## src/rtl/my_logic_pipe.sv

```systemverilog
// Pipelined two-operand bitwise logic unit (AND/OR/XOR/XNOR) with clock enable,
// valid/ready flow control and a running XOR accumulator over delivered results.
module my_logic_pipe #(
  parameter int WIDTH  = 8,
  parameter int STAGES = 2,
  parameter int CNT_W  = 16
) (
  input  logic             CLK,
  input  logic             RESET,
  input  logic             CE,
  input  logic             IN_VALID,
  output logic             IN_READY,
  input  logic [WIDTH-1:0] IN_A,
  input  logic [WIDTH-1:0] IN_B,
  input  logic [1:0]       MODE,
  output logic             OUT_VALID,
  input  logic             OUT_READY,
  output logic [WIDTH-1:0] OUT_DATA,
  output logic             OUT_PARITY,
  input  logic             ACC_EN,
  input  logic             ACC_CLR,
  output logic [WIDTH-1:0] ACC,
  output logic [CNT_W-1:0] COUNT
);

  function automatic logic [WIDTH-1:0] logic_op(input logic [WIDTH-1:0] a,
                                                input logic [WIDTH-1:0] b,
                                                input logic [1:0]       mode);
    case (mode)
      2'b00:   logic_op = a & b;
      2'b01:   logic_op = a | b;
      2'b10:   logic_op = a ^ b;
      default: logic_op = ~(a ^ b);
    endcase
  endfunction

  logic [STAGES-1:0] v_q, v_d;
  logic [WIDTH-1:0]  d_q [STAGES];
  logic [WIDTH-1:0]  d_d [STAGES];
  logic [WIDTH-1:0]  acc_q, acc_d;
  logic [CNT_W-1:0]  cnt_q, cnt_d;
  logic              stall, advance, in_fire, out_fire;

  // A stall anywhere freezes the whole pipe; bubbles are not squeezed out.
  always_comb begin
    stall      = v_q[STAGES-1] & ~OUT_READY;
    advance    = CE & ~stall;
    IN_READY   = advance & ~RESET;
    OUT_VALID  = v_q[STAGES-1] & CE & ~RESET;
    OUT_DATA   = d_q[STAGES-1];
    OUT_PARITY = ^d_q[STAGES-1];
    in_fire    = IN_VALID & IN_READY;
    out_fire   = OUT_VALID & OUT_READY;
  end

  always_comb begin
    v_d = v_q;
    d_d = d_q;
    if (advance) begin
      v_d[0] = in_fire;
      if (in_fire) d_d[0] = logic_op(IN_A, IN_B, MODE);
      for (int k = 1; k < STAGES; k++) begin
        v_d[k] = v_q[k-1];
        d_d[k] = d_q[k-1];
      end
    end
  end

  // Clear has priority over folding a result that completes in the same cycle.
  always_comb begin
    acc_d = acc_q;
    cnt_d = cnt_q;
    if (CE) begin
      if (ACC_CLR) begin
        acc_d = '0;
        cnt_d = '0;
      end else if (out_fire && ACC_EN) begin
        acc_d = acc_q ^ d_q[STAGES-1];
        cnt_d = cnt_q + CNT_W'(1);
      end
    end
  end

  always_ff @(posedge CLK) begin
    if (RESET) begin
      v_q   <= '0;
      acc_q <= '0;
      cnt_q <= '0;
      for (int k = 0; k < STAGES; k++) d_q[k] <= '0;
    end else begin
      v_q   <= v_d;
      d_q   <= d_d;
      acc_q <= acc_d;
      cnt_q <= cnt_d;
    end
  end

  assign ACC   = acc_q;
  assign COUNT = cnt_q;

endmodule

```

## config.mk

```make
export PLATFORM = asap7
export DESIGN_NAME = my_logic_pipe
export DESIGN_NICKNAME = d
export VERILOG_FILES = /design/src/rtl/my_logic_pipe.sv
export SDC_FILE = /design/constraint.sdc
export NUM_CORES = 1
export LEC_CHECK = 0
export ABC_AREA = 1
export BUFFER_PORTS_ARGS = -buffer_cell BUFx2_ASAP7_75t_R
export CELL_PAD_IN_SITES_DETAIL_PLACEMENT = 1
export CELL_PAD_IN_SITES_GLOBAL_PLACEMENT = 2
export CORE_ASPECT_RATIO = 0.75
export CORE_MARGIN = 0.5
export CORE_UTILIZATION = 38
export CORNER = BC
export DETAILED_ROUTE_END_ITERATION = 10
export HOLD_SLACK_MARGIN = 2.0
export PLACE_DENSITY = 0.86
export SLEW_MARGIN = 25
export SYNTH_ARGS = -nofsm -noshare
export SYNTH_HDL_FRONTEND = slang
export SYNTH_SLANG_ARGS = --single-unit
```

## constraint.sdc

```tcl
# times in ps, capacitances in fF
create_clock -name CLK -period 420 [get_ports CLK]
set_input_delay 21 -clock CLK [delete_from_list [all_inputs] [get_ports CLK]]
set_output_delay 21 -clock CLK [all_outputs]
set_load 10 [all_outputs]
```

## asap7_excerpts/config.mk

```make
# Excerpt of asap7/config.mk
# A value set with ?= is a default, which the design's own settings replace.
export DONT_USE_CELLS          = *x1p*_ASAP7* *xp*_ASAP7*
export DONT_USE_CELLS          += SDF* ICG*
export IO_PLACER_H             ?= M4
export IO_PLACER_V             ?= M5
export MIN_ROUTING_LAYER       ?= M2
export MIN_CLK_ROUTING_LAYER   ?= M4
export MAX_ROUTING_LAYER       ?= M7
```

## asap7_excerpts/tech.lef

```lef
# Excerpt of asap7/lef/asap7_tech_1x_201209.lef
LAYER M2
  TYPE ROUTING ;
  DIRECTION HORIZONTAL ;
  WIDTH 0.018 ;
  PITCH 0.045 0.036 ;
END M2
LAYER M3
  TYPE ROUTING ;
  DIRECTION VERTICAL ;
  PITCH 0.036 ;
  WIDTH 0.018 ;
END M3
LAYER M4
  TYPE ROUTING ;
  DIRECTION HORIZONTAL ;
  PITCH 0.048 ;
  WIDTH 0.024 ;
END M4
LAYER M5
  TYPE ROUTING ;
  DIRECTION VERTICAL ;
  PITCH 0.048 ;
  WIDTH 0.024 ;
END M5
LAYER M6
  TYPE ROUTING ;
  DIRECTION HORIZONTAL ;
  PITCH 0.064 ;
  WIDTH 0.032 ;
END M6
LAYER M7
  TYPE ROUTING ;
  DIRECTION VERTICAL ;
  PITCH 0.064 ;
  WIDTH 0.032 ;
  TYPE ROUTING ;
  DIRECTION VERTICAL ;
END M7
# Excerpt of asap7/lef/asap7sc7p5t_28_R_1x_220121a.lef
SITE asap7sc7p5t
  CLASS CORE ;
  SIZE 0.054 BY 0.270 ;
END asap7sc7p5t
```

## asap7_excerpts/setRC.tcl

```tcl
# Excerpt of asap7/setRC.tcl
# Resistance in kohm and capacitance in fF, per um of wire. Final timing uses extracted values instead.
set_layer_rc -layer M2 -resistance 4.62311E-02 -capacitance 1.84542E-01
set_layer_rc -layer M3 -resistance 3.63251E-02 -capacitance 1.53955E-01
set_layer_rc -layer M4 -resistance 2.03083E-02 -capacitance 1.89434E-01
set_layer_rc -layer M5 -resistance 1.93005E-02 -capacitance 1.71593E-01
set_layer_rc -layer M6 -resistance 1.18619E-02 -capacitance 1.76146E-01
set_layer_rc -layer M7 -resistance 1.25311E-02 -capacitance 1.47030E-01
set_wire_rc -signal -resistance 3.23151E-02 -capacitance 1.73323E-01
set_wire_rc -clock -resistance 5.13971E-02 -capacitance 1.44549E-01
```

## asap7_excerpts/cells.lib

```liberty
/* Parts of the Liberty data used for synthesis and timing (excerpt, values as in the source). It
   holds, for a selection of cell families, the type with the most total area after synthesis of the
   first run. Some cells of the worst setup path after layout of the first run are included. Delay
   tables are given for some arcs of that path, cut to the rows and columns near its slews and
   loads. All files have the units and conditions of the first. Everything else is left out. */
/* asap7/lib/NLDM/asap7sc7p5t_OA_RVT_FF_nldm_211120.lib.gz */
library (asap7sc7p5t_OA_RVT_FF_nldm_211120) {
  delay_model : table_lookup;
  capacitive_load_unit (1,ff);
  leakage_power_unit : "1pW";
  time_unit : "1ps";
  voltage_unit : "1V";
  nom_temperature : 0;
  nom_voltage : 0.77;
  operating_conditions (PVT_0P77V_0C) {
    process : 1;
    temperature : 0;
    voltage : 0.77;
  }
  lu_table_template (delay_template_7x7_x1) {
    variable_1 : input_net_transition;
    variable_2 : total_output_net_capacitance;
  }
  cell (OAI21x1_ASAP7_75t_R) {
    area : 0.11664;
    pin (Y) {
      direction : output;
      function : "(!A1 * !A2) + (!B)";
      max_capacitance : 46.08;
      timing () {
        related_pin : "A2";
        timing_sense : negative_unate;
        timing_type : combinational;
        cell_fall (delay_template_7x7_x1) {
          index_1 ("10, 20, 40, 80");
          index_2 ("1.44, 2.88, 5.76, 11.52, 23.04, 46.08");
          values ( \
            "8.62288, 11.5487, 17.3292, 28.7951, 51.7664, 97.5718", \
            "10.1542, 13.3661, 19.3591, 30.8321, 53.7934, 99.5353", \
            "12.3779, 16.1787, 22.8269, 34.9538, 57.8568, 103.512", \
            "15.118, 19.957, 28.0669, 41.8763, 65.9036, 111.606" \
          );
        }
      }
    }
    pin (A1) {
      direction : input;
      capacitance : 1.23921;
    }
    pin (A2) {
      direction : input;
      capacitance : 1.07892;
    }
    pin (B) {
      direction : input;
      capacitance : 1.37889;
    }
  }
}
/* asap7/lib/NLDM/asap7sc7p5t_SIMPLE_RVT_FF_nldm_211120.lib.gz */
library (asap7sc7p5t_SIMPLE_RVT_FF_nldm_250407) {
  lu_table_template (delay_template_7x7) {
    variable_1 : input_net_transition;
    variable_2 : total_output_net_capacitance;
  }
  cell (NAND2x1_ASAP7_75t_R) {
    area : 0.08748;
    cell_leakage_power : 73.0228;
    leakage_power () {
      value : 73.0228;
    }
    pin (Y) {
      direction : output;
      function : "(!A) + (!B)";
      max_capacitance : 46.08;
      timing () {
        related_pin : "B";
        timing_sense : negative_unate;
        timing_type : combinational;
        cell_rise (delay_template_7x7) {
          index_1 ("10, 20");
          index_2 ("0.72, 1.44");
          values ( \
            "7.80387, 9.91639", \
            "10.0462, 12.84" \
          );
        }
      }
    }
    pin (A) {
      direction : input;
      capacitance : 1.07898;
    }
    pin (B) {
      direction : input;
      capacitance : 1.08055;
    }
  }
  cell (NOR2x1_ASAP7_75t_R) {
    area : 0.08748;
    cell_leakage_power : 45.8729;
    leakage_power () {
      value : 45.8729;
    }
    pin (Y) {
      direction : output;
      function : "(!A * !B)";
      max_capacitance : 46.08;
    }
    pin (A) {
      direction : input;
      capacitance : 1.08944;
    }
    pin (B) {
      direction : input;
      capacitance : 1.10419;
    }
  }
  cell (NOR2x2_ASAP7_75t_R) {
    area : 0.1458;
    pin (Y) {
      direction : output;
      function : "(!A * !B)";
      max_capacitance : 92.16;
      timing () {
        related_pin : "B";
        timing_sense : negative_unate;
        timing_type : combinational;
        cell_rise (delay_template_7x7) {
          index_1 ("20, 40, 80");
          index_2 ("1.44, 2.88, 5.76");
          values ( \
            "9.25752, 12.0381, 16.54", \
            "11.6423, 15.2468, 21.14", \
            "14.76, 19.5049, 27.2185" \
          );
        }
      }
    }
    pin (A) {
      direction : input;
      capacitance : 2.10831;
    }
    pin (B) {
      direction : input;
      capacitance : 2.22658;
    }
  }
}
/* asap7/lib/NLDM/asap7sc7p5t_SEQ_RVT_FF_nldm_220123.lib */
library (asap7sc7p5t_SEQ_RVT_FF_nldm_220123) {
  lu_table_template (delay_template_7x7) {
    variable_1 : input_net_transition;
    variable_2 : total_output_net_capacitance;
  }
  cell (DFFHQNx1_ASAP7_75t_R) {
    area : 0.2916;
    leakage_power () {
      value : 150.698;
    }
    pin (QN) {
      direction : output;
      function : "IQN";
      max_capacitance : 46.08;
      timing () {
        related_pin : "CLK";
        timing_sense : non_unate;
        timing_type : rising_edge;
        cell_rise (delay_template_7x7) {
          index_1 ("5, 10, 20");
          index_2 ("2.88, 5.76");
          values ( \
            "42.5329, 51.6495", \
            "44.0722, 53.2093", \
            "46.6707, 55.7888" \
          );
        }
      }
    }
    pin (CLK) {
      direction : input;
      capacitance : 0.52201;
    }
    pin (D) {
      direction : input;
      capacitance : 0.62135;
    }
    ff (IQN,IQNN) {
      clocked_on : "CLK";
      next_state : "!D";
    }
  }
}
```

==> Cells and area after synthesis of the first run, for the excerpt's cell types <==
{ "synth_cells_by_type": {"columns": ["cell_type", "count", "area_um2"], "rows": [
  ["DFFHQNx1", 42, 12.247],
  ["NOR2x1", 30, 2.624],
  ["NAND2x1", 29, 2.537],
  ["OAI21x1", 9, 1.050],
  ["NOR2x2", 6, 0.875],
  ["other types (20)", 205, 19.523],
  ["total", 321, 38.856]
]} }

==> Slew, load and delay along the final worst setup path of the first run <==
With extracted wires. A load is pins plus wire; the timer also models wire resistance, so a delay can differ from the table's value at that load.
{ "layout_launch": {"path_type": "reg2reg", "launch_clock_arrival_ps": 41.2} }
{ "layout_path_arcs": {"columns": ["cell_type", "pins", "edges", "input_wire_delay_ps", "in_slew_ps", "fanout", "load_fF", "arc_delay_ps"], "rows": [
  ["DFFHQNx1", "CLK -> QN", "rise -> rise", 0.0, 17.7, 4, 4.66, 51.4],
  ["NOR2x1", "A -> Y", "rise -> fall", 0.6, 37.6, 1, 1.34, 15.9],
  ["NAND2x1", "B -> Y", "fall -> rise", 0.1, 17.3, 1, 1.42, 11.9],
  ["OAI21x1", "A2 -> Y", "rise -> fall", 0.2, 15.2, 24, 31.98, 65.0],
  ["NAND3x1", "A -> Y", "fall -> rise", 13.6, 161.9, 2, 2.41, 41.4],
  ["OAI21x1", "A2 -> Y", "rise -> fall", 0.3, 45.7, 1, 2.28, 15.0],
  ["NOR2x2", "B -> Y", "fall -> rise", 0.1, 33.0, 1, 0.68, 9.0]
]} }
{ "layout_path_end": {"t_arrival_ps": 266.0, "required_time_ps": 454.7, "slack_ps": 188.7} }

==> impl_summary.log, run 1 <==
[metrics] final wirelength: between 600 and 700 um
[metrics] ys flop type: DFFHQNx1_ASAP7_75t_R
[metrics] largest area contributor in the netlist: DFFHQNx1_ASAP7_75t_R
[metrics] number of cell instances on the worst register-to-register path: 6
[metrics] detailed-route via count: 2529
[metrics] number of endpoints with negative hold slack in the final report: 0
[metrics] count of max-cap constraint violations: 0
[metrics] FF-to-FF End: COUNT[15]
[metrics] Avg Synthesized Cell Area: ~0.12 um^2
[metrics] core region area: roughly 100 um^2
[metrics] hold path startpoint: IN_VALID
[metrics] leakage: ~27 nW
[metrics] power per cell area: 7259 nW/um^2
[metrics] number of instances in the synthesized netlist: 321
[metrics] number of nets in the final layout: about 400
[metrics] std cell rows: 32
[metrics] class of the tightest hold or removal check: input port to flop
[metrics] Syn. warnings: 1
[metrics] VDD IR-drop max: 0.002494 V
[metrics] count of TritonRoute iterations in the first routing pass: 3
[metrics] pin count of the biggest net entering global routing: 25
[metrics] layout overhead on the synthesized area: 13.73%
[metrics] root buf cell: BUFx4_ASAP7_75t_R
[metrics] Clock Pin Slew Worst Setup and Hold Paths: 18 ps
[metrics] highest achievable clock rate: 4324 MHz
[metrics] setup clock skew after layout: between 2 and 3 ps
[metrics] #FFs+latches synth: 42
[metrics] proportion of layout cells with a drive suffix above 1: 0.3854
[metrics] vias per inst: 5.814
[metrics] combinational family with the most area after synthesis: simple AND/OR/NAND/NOR gates
[metrics] detailed-route DRC error count: 0
[metrics] RSZ-0062 raised after global routing: no
[metrics] Num Clock Sinks: 42
[metrics] post-CTS setup buffer count: 0
[metrics] Crit Path Max Fanout: 24
[metrics] Total Routing Usage GR: 0.06973
[metrics] fraction of the mapped netlist area in compound gates: 0.1651
[metrics] transition time of the tightest slew-check pin: 204.3 ps
[metrics] clock tree from TritonCTS: done
[metrics] worst rel slew slack: 0.3616
[metrics] final setup violation count: 0
[metrics] number of CTS-inserted buffers: 5
[metrics] Critical Path Source Type: flop
[metrics] post-synthesis simple-gate area fraction: 0.3568
[metrics] adder and majority cell fraction of the synthesized area: 0
[metrics] PostCTS Resize Cnt: 0
[metrics] cts-stage hold buffer count: 0
[metrics] synthesized net count: 346
[metrics] total negative slack: 0 ps
[metrics] arrival time worst endpoint: ~270 ps
[metrics] Synth async-reset ratio: 0
[metrics] Top-Level Pins: 60
[metrics] PnR Total Power: around 0.00032 W
[metrics] leading cell type in the layout, fill and taps excluded: BUFx2_ASAP7_75t_R
[metrics] antenna diode count: 0
[metrics] wire length of the first global-routing pass: roughly 1.1 mm
[metrics] count of input and output buffers: 59
[metrics] global route overflow: 0
[metrics] hold endpoint: v_q[0]
[metrics] CP endpoint kind: flop
[metrics] Chip Width: 12.68 um
[metrics] CTS HTree Levels: 2
[metrics] number of instances on the worst hold path: 3
[metrics] sequential share of the synthesized area: 0.3152
[metrics] detailed placement HPWL: approximately 570 um
[metrics] clk buf depth: 2
[metrics] commonest cells after routing, fill and taps aside: 59 x BUFx2_ASAP7_75t_R, 52 x INVx1_ASAP7_75t_R, 42 x DFFHQNx1_ASAP7_75t_R
[metrics] insertion delay to the later sink of the worst-skew pair: 42 ps
[metrics] cells taking the most area after synthesis: DFFHQNx1_ASAP7_75t_R 32%, NOR2x1_ASAP7_75t_R 6.8%, NAND2x1_ASAP7_75t_R 6.5%
[metrics] number of DRC markers after the initial detailed-route iteration: 26
[metrics] starting density of the core: 0.3874
[metrics] post-layout minimum cycle time: about 230 ps
[metrics] area share of the largest cell type after synthesis: 0.3152
[metrics] result of the run: complete, no violations
[metrics] xor and xnor fraction of the mapped netlist area: 0.06191
[metrics] Required @ worst endpoint: 455 ps
[metrics] share of the clock period used by the worst path: 0.5507
[metrics] crit path kind: flop to flop
[metrics] Die Outline Area: between 100 and 150 um^2
[metrics] startpoint of the lowest-slack register-to-register path: v_q[1]
[metrics] distinct cell type count of the synthesized netlist: 25
[metrics] minimum setup slack among reg-to-reg paths: between 150 and 200 ps
[metrics] Max Transition Viols Final: 0
[metrics] global placer's final weighted congestion: between 0.5 and 0.6
[metrics] total standard cell area after synthesis: between 30 and 40 um^2
[metrics] number of global-route vias before repair: between 2000 and 3000
[metrics] Routed WL per cell: 1.568 um
[metrics] Chip Height: just under 10 um
[metrics] antenna-violating nets left: 0
==> synth_stat cells, types with 6 or more instances <==
| cell type | number |
|---|---|
| INVx1_ASAP7_75t_R | 52 |
| DFFHQNx1_ASAP7_75t_R | 42 |
| NOR2x1_ASAP7_75t_R | 30 |
| NAND2x1_ASAP7_75t_R | 29 |
| AND3x1_ASAP7_75t_R | 20 |
| OA21x2_ASAP7_75t_R | 17 |
| OR2x2_ASAP7_75t_R | 16 |
| XOR2x2_ASAP7_75t_R | 15 |
| AO21x1_ASAP7_75t_R | 11 |
| AOI21x1_ASAP7_75t_R | 11 |
| BUFx2_ASAP7_75t_R | 11 |
| AO22x1_ASAP7_75t_R | 9 |
| OAI21x1_ASAP7_75t_R | 9 |
| NOR3x1_ASAP7_75t_R | 8 |
| AND2x2_ASAP7_75t_R | 7 |
| NAND3x1_ASAP7_75t_R | 6 |
| NOR2x2_ASAP7_75t_R | 6 |
==> metal layers <==
| metal | vias up | global-route usage | routed length (um) |
|---|---|---|---|
| M2 | 1294 | 0.1799 | 330 |
| M1 | 1099 | - | - |
| M6 | 0 | 0 | 0 |
| M4 | 39 | 0.01707 | 36 |
| M3 | 97 | 0.1221 | 293 |
| M5 | 0 | 0.02171 | 21 |
| M7 | - | 0 | 0 |
==> worst max-delay path by stage <==
| stage | from | end | cells past startpoint | slack, ps |
|---|---|---|---|---|
| CTS | v_q[1] | COUNT[8] | 6 | 187 |
| global placement | RESET | COUNT[8] | 7 | 190 |
| finish | v_q[1] | COUNT[15] | 6 | 189 |
| detailed placement | RESET | COUNT[8] | 7 | 184 |
| floorplan | v_q[1] | COUNT[8] | 5 | 238 |
| global route | v_q[1] | COUNT[8] | 6 | 179 |
==> area by class of cell <==
| type | instances | area, um^2 |
|---|---|---|
| clock buffer | 6 | 0.6269 |
| clock inverter | 1 | 0.07290 |
| fill | 692 | 56.12 |
| inverter | 54 | 2.391 |
| multi-input combinational | 209 | 22.69 |
| sequential | 42 | 12.25 |
| tap | 64 | 1.866 |
| timing repair buffer | 59 | 4.301 |
==> stage by stage <==
stage | utilization | hold WS [ps] | cell area, um^2 | cells | setup WS [ps]
CTS | 0.4406 | 4.115 | 44.19 | 435 | 187.4
finish | 0.4406 | 4.447 | 44.19 | 435 | 188.7
floorplan | - | 36.15 | 38.86 | 321 | 238.5
global placement | 0.4336 | 42.09 | 43.49 | 428 | 190.4
global route | 0.4406 | 3.111 | 44.19 | 435 | 179.3
detailed placement | 0.4336 | 41.60 | 43.49 | 428 | 184.1
==> kinds of logic (layout without fill, tap and decap cells) <==
logic type	count (synthesis)	count (layout)
buffers and inverters	70	120
and+or+nand+nor	136	136
DFF	42	42
xor gates and xnor gates	15	15
AOI/OAI and AO/OA	58	58
==> critical path: stages (launching register included) <==
cell and delay (ps):
DFFHQNx1_ASAP7_75t_R 51, NOR2x1_ASAP7_75t_R 16, NAND2x1_ASAP7_75t_R 12, OAI21x1_ASAP7_75t_R 65, NAND3x1_ASAP7_75t_R 41, OAI21x1_ASAP7_75t_R 15, NOR2x2_ASAP7_75t_R 9
==> registers in the layout, summed over array words and instances, names as in the netlist <==
name / flops
ACC: 8
COUNT: 16
OUT_DATA: 8
d_q: 8
v_q: 2
==> where the power goes <==
part / leakage, nW / switching (W) / internal [W] / total (W)
Clock: 0.516 / 0.0000496 / 0.0000357 / 0.0000853
Combinational: 19.7 / 0.0000424 / 0.0000328 / 0.0000752
Sequential: 6.88 / 0.00000366 / 0.000157 / 0.000160
Power figures use the tool's default switching activity.
==> run 2: changes to the inputs <==
--- a/config.mk
+++ b/config.mk
@@ -11,11 +11,11 @@
 export CELL_PAD_IN_SITES_GLOBAL_PLACEMENT = 2
 export CORE_ASPECT_RATIO = 0.75
 export CORE_MARGIN = 0.5
-export CORE_UTILIZATION = 38
+export CORE_UTILIZATION = 35
 export CORNER = BC
 export DETAILED_ROUTE_END_ITERATION = 10
 export HOLD_SLACK_MARGIN = 2.0
-export PLACE_DENSITY = 0.86
+export PLACE_DENSITY = 0.8
 export SLEW_MARGIN = 25
 export SYNTH_ARGS = -nofsm -noshare
 export SYNTH_HDL_FRONTEND = slang
==> constraint.sdc (replaced) <==
# times in ps, capacitances in fF
create_clock -name CLK -period 220 [get_ports CLK]
set_input_delay 11 -clock CLK [delete_from_list [all_inputs] [get_ports CLK]]
set_output_delay 11 -clock CLK [all_outputs]
set_load 10 [all_outputs]
==> impl_summary.log, run 2 (synthesis gave the netlist of run 1 again) <==
[metrics] number of cell instances on the worst register-to-register path: 7
[metrics] hold endpoint: d_q[9]
[metrics] count of TritonRoute iterations in the first routing pass: 2
[metrics] number of endpoints with negative hold slack in the final report: 0
[metrics] startpoint of the lowest-slack register-to-register path: v_q[1]
[metrics] starting density of the core: 0.3605
[metrics] highest achievable clock rate: 4948 MHz
[metrics] Total Routing Usage GR: 0.06705
[metrics] worst rel slew slack: 0.7066
[metrics] wire length of the first global-routing pass: approximately 1.1 mm
[metrics] result of the run: complete, no violations
[metrics] detailed-route DRC error count: 0
[metrics] Max Transition Viols Final: 0
[metrics] root buf cell: BUFx4_ASAP7_75t_R
[metrics] number of nets in the final layout: slightly above 400
[metrics] CTS HTree Levels: 2
[metrics] clk buf depth: 2
[metrics] layout overhead on the synthesized area: 15.80%
[metrics] global route overflow: 0
[metrics] Chip Width: approximately 13 um
[metrics] number of global-route vias before repair: ~2500
[metrics] VDD IR-drop max: roughly 0.0029 V
[metrics] count of max-cap constraint violations: 0
[metrics] PostCTS Resize Cnt: 0
[metrics] commonest cells after routing, fill and taps aside: 64 x BUFx2_ASAP7_75t_R, 52 x INVx1_ASAP7_75t_R, 42 x DFFHQNx1_ASAP7_75t_R
[metrics] CP endpoint kind: output pin
[metrics] minimum setup slack among reg-to-reg paths: approximately 40 ps
[metrics] crit path kind: flop to output pin
[metrics] PnR Total Power: 0.0006182 W
[metrics] RSZ-0062 raised after global routing: no
[metrics] power per cell area: about 14000 nW/um^2
[metrics] FF-to-FF End: COUNT[7]
[metrics] final wirelength: 698 um
[metrics] Num Clock Sinks: 42
[metrics] count of input and output buffers: 59
[metrics] final setup violation count: 0
[metrics] setup clock skew after layout: 2.236 ps
[metrics] global placer's final weighted congestion: 0.5156
[metrics] post-layout minimum cycle time: between 200 and 250 ps
[metrics] Routed WL per cell: around 1.6 um
[metrics] arrival time worst endpoint: around 190 ps
[metrics] Clock Pin Slew Worst Setup and Hold Paths: approximately 18 ps
[metrics] antenna-violating nets left: 0
[metrics] total negative slack: 0 ps
[metrics] insertion delay to the later sink of the worst-skew pair: between 40 and 50 ps
[metrics] leakage: about 28 nW
[metrics] Die Outline Area: between 100 and 150 um^2
[metrics] number of instances on the worst hold path: 3
[metrics] number of flip-flops under the largest register name: 16
[metrics] share of the clock period used by the worst path: 0.9187
[metrics] hold path startpoint: RESET
[metrics] proportion of layout cells with a drive suffix above 1: 0.4000
[metrics] number of CTS-inserted buffers: 5
[metrics] leading cell type in the layout, fill and taps excluded: BUFx2_ASAP7_75t_R
[metrics] antenna diode count: 0
[metrics] Chip Height: roughly 10 um
[metrics] clock tree from TritonCTS: done
[metrics] Top-Level Pins: 60
[metrics] Crit Path Max Fanout: 3
[metrics] beginning of the critical path: OUT_DATA[6]
[metrics] transition time of the tightest slew-check pin: between 90 and 100 ps
[metrics] Required @ worst endpoint: roughly 210 ps
[metrics] detailed placement HPWL: 569.8 um
[metrics] vias per inst: 5.825
[metrics] core region area: ~110 um^2
[metrics] class of the tightest hold or removal check: input port to flop
[metrics] number of DRC markers after the initial detailed-route iteration: 34
[metrics] pin count of the biggest net entering global routing: 17
[metrics] std cell rows: 33
[metrics] detailed-route via count: 2598
[metrics] Critical Path Source Type: flop
-- run 2: power breakdown --
part	total (W)	leakage [nW]	internal [W]	switching [W]
Sequential	0.000306	6.88	0.000299	0.00000701
Clock	0.000165	0.516	0.0000687	0.0000960
Combinational	0.000148	20.3	0.0000651	0.0000824
Total	0.000618	27.7	0.000433	0.000185
-- run 2: per-layer routing --
| metal | wire length, um | GRT usage | up-vias |
|---|---|---|---|
| M5 | 22 | 0.02026 | 0 |
| M6 | 0 | 0 | 0 |
| M3 | 284 | 0.1158 | 95 |
| M2 | 356 | 0.1727 | 1350 |
| M7 | 0 | 0 | - |
| M1 | - | - | 1116 |
| M4 | 34 | 0.01890 | 37 |
-- run 2: stage by stage --
stage / utilization / std cells / hold WS, ps / area [um^2] / setup WS (ps)
floorplan: - / 321 / 26.15 / 38.86 / 38.46
global placement: 0.4087 / 435 / 39.25 / 44.05 / 39.43
detailed placement: 0.4087 / 435 / 39.88 / 44.05 / 37.02
CTS: 0.4175 / 446 / 4.039 / 44.99 / 16.49
global route: 0.4175 / 446 / 4.133 / 44.99 / 11.85
finish: 0.4175 / 446 / 3.229 / 44.99 / 17.90
-- run 2: area by class of cell --
class	instances	area, um^2
Fill cell	705	62.78
Multi-Input combinational cell	209	22.69
Sequential cell	42	12.25
Timing Repair Buffer	67	5.016
Inverter	54	2.391
Tap cell	66	1.925
Clock buffer	7	0.6561
Clock inverter	1	0.07290
-- run 2: how the worst max path moves through the flow --
stage	cells past startpoint	end	slack (ps)
floorplan	5	COUNT[8]	38
global placement	7	COUNT[7]	39
detailed placement	7	COUNT[7]	37
CTS	4	OUT_PARITY	16
global route	4	OUT_PARITY	12
finish	4	OUT_PARITY	18
-- run 2: timing repair --
item                                   CTS  global route
endpoints found under the hold margin    2             0
hold buffers                             3             0
setup buffers                            0             0
-- run 2: critical path: stages (launching register included) --
cell and delay [ps]:
DFFHQNx1_ASAP7_75t_R 46, XOR2x2_ASAP7_75t_R 29, XOR2x2_ASAP7_75t_R 24, XOR2x2_ASAP7_75t_R 23, BUFx2_ASAP7_75t_R 25
==> run 3: changes to the inputs <==
--- a/config.mk
+++ b/config.mk
@@ -16,6 +16,7 @@
 export DETAILED_ROUTE_END_ITERATION = 10
 export HOLD_SLACK_MARGIN = 2.0
 export PLACE_DENSITY = 0.8
+export REMOVE_ABC_BUFFERS = 1
 export SLEW_MARGIN = 25
 export SYNTH_ARGS = -nofsm -noshare
 export SYNTH_HDL_FRONTEND = slang
==> impl_summary.log, run 3 (synthesis gave the netlist of run 1 again) <==
[metrics] result of the run: complete, no violations
[metrics] worst-path cell chain: XOR2x2, XOR2x2, XOR2x2, BUFx2
[metrics] count of non-filler cells in the finished layout: 445
[metrics] Die Outline Area: ~130 um^2
[metrics] Total Routing Usage GR: 0.06755
[metrics] final setup violation count: 0
[metrics] beginning of the critical path: OUT_DATA[6]
[metrics] core region area: approximately 110 um^2
[metrics] number of global-route vias before repair: approximately 2700
[metrics] Routed WL per cell: 1.548 um
[metrics] share of the clock period used by the worst path: 0.9288
[metrics] CP endpoint kind: output pin
[metrics] count of TritonRoute iterations in the first routing pass: 3
[metrics] global route overflow: 0
[metrics] insertion delay to the later sink of the worst-skew pair: between 40 and 50 ps
[metrics] clk buf depth: 2
[metrics] number of flip-flops under the largest register name: 16
[metrics] root buf cell: BUFx4_ASAP7_75t_R
[metrics] proportion of layout cells with a drive suffix above 1: 0.3984
[metrics] CP Buf/Inv Count: 1
[metrics] Critical Path Source Type: flop
[metrics] transition time of the tightest slew-check pin: about 95 ps
[metrics] final wirelength: 689 um
[metrics] std cell rows: 33
[metrics] antenna diode count: 0
[metrics] VDD IR-drop max: 0.003575 V
[metrics] CTS HTree Levels: 2
[metrics] number of DRC markers after the initial detailed-route iteration: 25
[metrics] Num Clock Sinks: 42
[metrics] Top-Level Pins: 60
[metrics] starting density of the core: 0.3605
[metrics] Max Transition Viols Final: 0
[metrics] biggest cell delay along the critical path: 46 ps
[metrics] layout overhead on the synthesized area: 16.10%
[metrics] startpoint of the lowest-slack register-to-register path: v_q[1]
[metrics] post-CTS setup buffer count: 0
[metrics] global placer's final weighted congestion: around 0.53
[metrics] class of the tightest hold or removal check: input port to flop
[metrics] detailed placement HPWL: roughly 570 um
[metrics] family of cells with the greatest summed delay on the critical path: XOR/XNOR gates
[metrics] placed cell count: 434
[metrics] number of endpoints with negative hold slack in the final report: 0
[metrics] Chip Height: 10.13 um
[metrics] Placement Setup Slack: ~48 ps
[metrics] count of max-cap constraint violations: 0
[metrics] count of input and output buffers: a little under 60
[metrics] antenna-violating nets left: 0
[metrics] PnR Total Power: around 0.00065 W
[metrics] worst rel slew slack: 0.7029
[metrics] Sequential cell area: between 10 and 15 um^2
[metrics] post-route worst setup slack: between 15 and 20 ps
[metrics] leading cell type in the layout, fill and taps excluded: BUFx2_ASAP7_75t_R
[metrics] power per cell area: around 14000 nW/um^2
[metrics] Crit Path Max Fanout: 3
[metrics] RSZ-0062 raised after global routing: no
[metrics] Required @ worst endpoint: 209 ps
[metrics] Chip Width: around 13 um
[metrics] wire length of the first global-routing pass: about 1.2 mm
[metrics] highest achievable clock rate: ~5000 MHz
[metrics] arrival time worst endpoint: between 150 and 200 ps
[metrics] number of CTS-inserted buffers: 5
[metrics] area of the multi-input gates: ~23 um^2
[metrics] cell occurring most often along the worst timing path: XOR2x2_ASAP7_75t_R
[metrics] master of the slowest instance on the critical path: DFFHQNx1_ASAP7_75t_R
[metrics] detailed-route DRC error count: 0
[metrics] final-layout fill cell count: 715
[metrics] post-layout minimum cycle time: a little over 200 ps
[metrics] crit path kind: flop to output pin
[metrics] commonest cells after routing, fill and taps aside: 63 x BUFx2_ASAP7_75t_R, 52 x INVx1_ASAP7_75t_R, 42 x DFFHQNx1_ASAP7_75t_R
[metrics] pin count of the biggest net entering global routing: 25
[metrics] hold path startpoint: RESET
[metrics] Clock Pin Slew Worst Setup and Hold Paths: about 19 ps
[metrics] setup clock skew after layout: around 2.3 ps
[metrics] detailed-route via count: 2608
[metrics] number of nets in the final layout: between 400 and 500
[metrics] leakage: between 20 and 30 nW
[metrics] clock tree from TritonCTS: done
[metrics] vias per inst: approximately 5.9
## run 3: cell count changes in the layout (fill, tap and decap cells not counted)
cell / before / now
BUFx12_ASAP7_75t_R: 0 / 1
BUFx3_ASAP7_75t_R: 4 / 3
BUFx4f_ASAP7_75t_R: 0 / 1
BUFx2_ASAP7_75t_R: 64 / 63
INVx3_ASAP7_75t_R: 1 / 0
## run 3: path summary, 6_finish.rpt
| path | end | slack, ps | cells past startpoint |
|---|---|---|---|
| max reg2reg | COUNT[0] | 47 | 7 |
| min | d_q[8] | 4 | 3 |
| min reg2reg | ACC[5] | 41 | 1 |
| max | OUT_PARITY | 16 | 4 |
## run 3: routing by layer
| metal | routed length (um) | global-route usage | share of wire | vias up |
|---|---|---|---|---|
| M2 | 317 | 0.1561 | 0.46 | 1359 |
| M4 | 39 | 0.02214 | 0.057 | 38 |
| M3 | 310 | 0.1297 | 0.45 | 97 |
| M7 | 0 | 0 | 0 | - |
| M6 | 0 | 0 | 0 | 0 |
| M5 | 22 | 0.02092 | 0.032 | 0 |
| M1 | - | - | - | 1114 |
## run 3: layout make-up
class	count	area share
clock buffer	8	0.02069
inverter	54	0.05301
multi-input combinational	209	0.5029
sequential	42	0.2715
tap	66	0.04266
timing repair buffer	66	0.1092
## run 3: timing repair
action | CTS | global route
endpoints found under the setup margin | 0 | 0
hold buffers | 3 | 0
gates resized for setup | 0 | 0
hold endpoints to repair | 2 | 0
## run 3: power by group
group	internal [W]	switching, W	total [W]
combinational	0.0000646	0.0000822	0.000147
clock	0.000102	0.0000972	0.000199
sequential	0.000299	0.00000678	0.000306
## run 3: per-stage QoR
step	utilization	area (um^2)	setup TNS (ps)	hold slack [ps]
final	0.4186	45.11	0	3.833
after CTS	0.4186	45.11	0	3.098
after global routing	0.4186	45.11	0	2.419
after global placement	0.4079	43.96	0	38.46
after floorplan	-	37.32	-22.94	16.44
after detailed placement	0.4079	43.96	0	39.18
## run 3: worst reg2reg max path, stage by stage, from the launching register on
cell and delay, ps:
DFFHQNx1_ASAP7_75t_R 52, NOR2x1_ASAP7_75t_R 14, NAND2x1_ASAP7_75t_R 8, OAI21x1_ASAP7_75t_R 11, BUFx6f_ASAP7_75t_R 24, AND3x1_ASAP7_75t_R 29, OA21x2_ASAP7_75t_R 16, BUFx2_ASAP7_75t_R 12
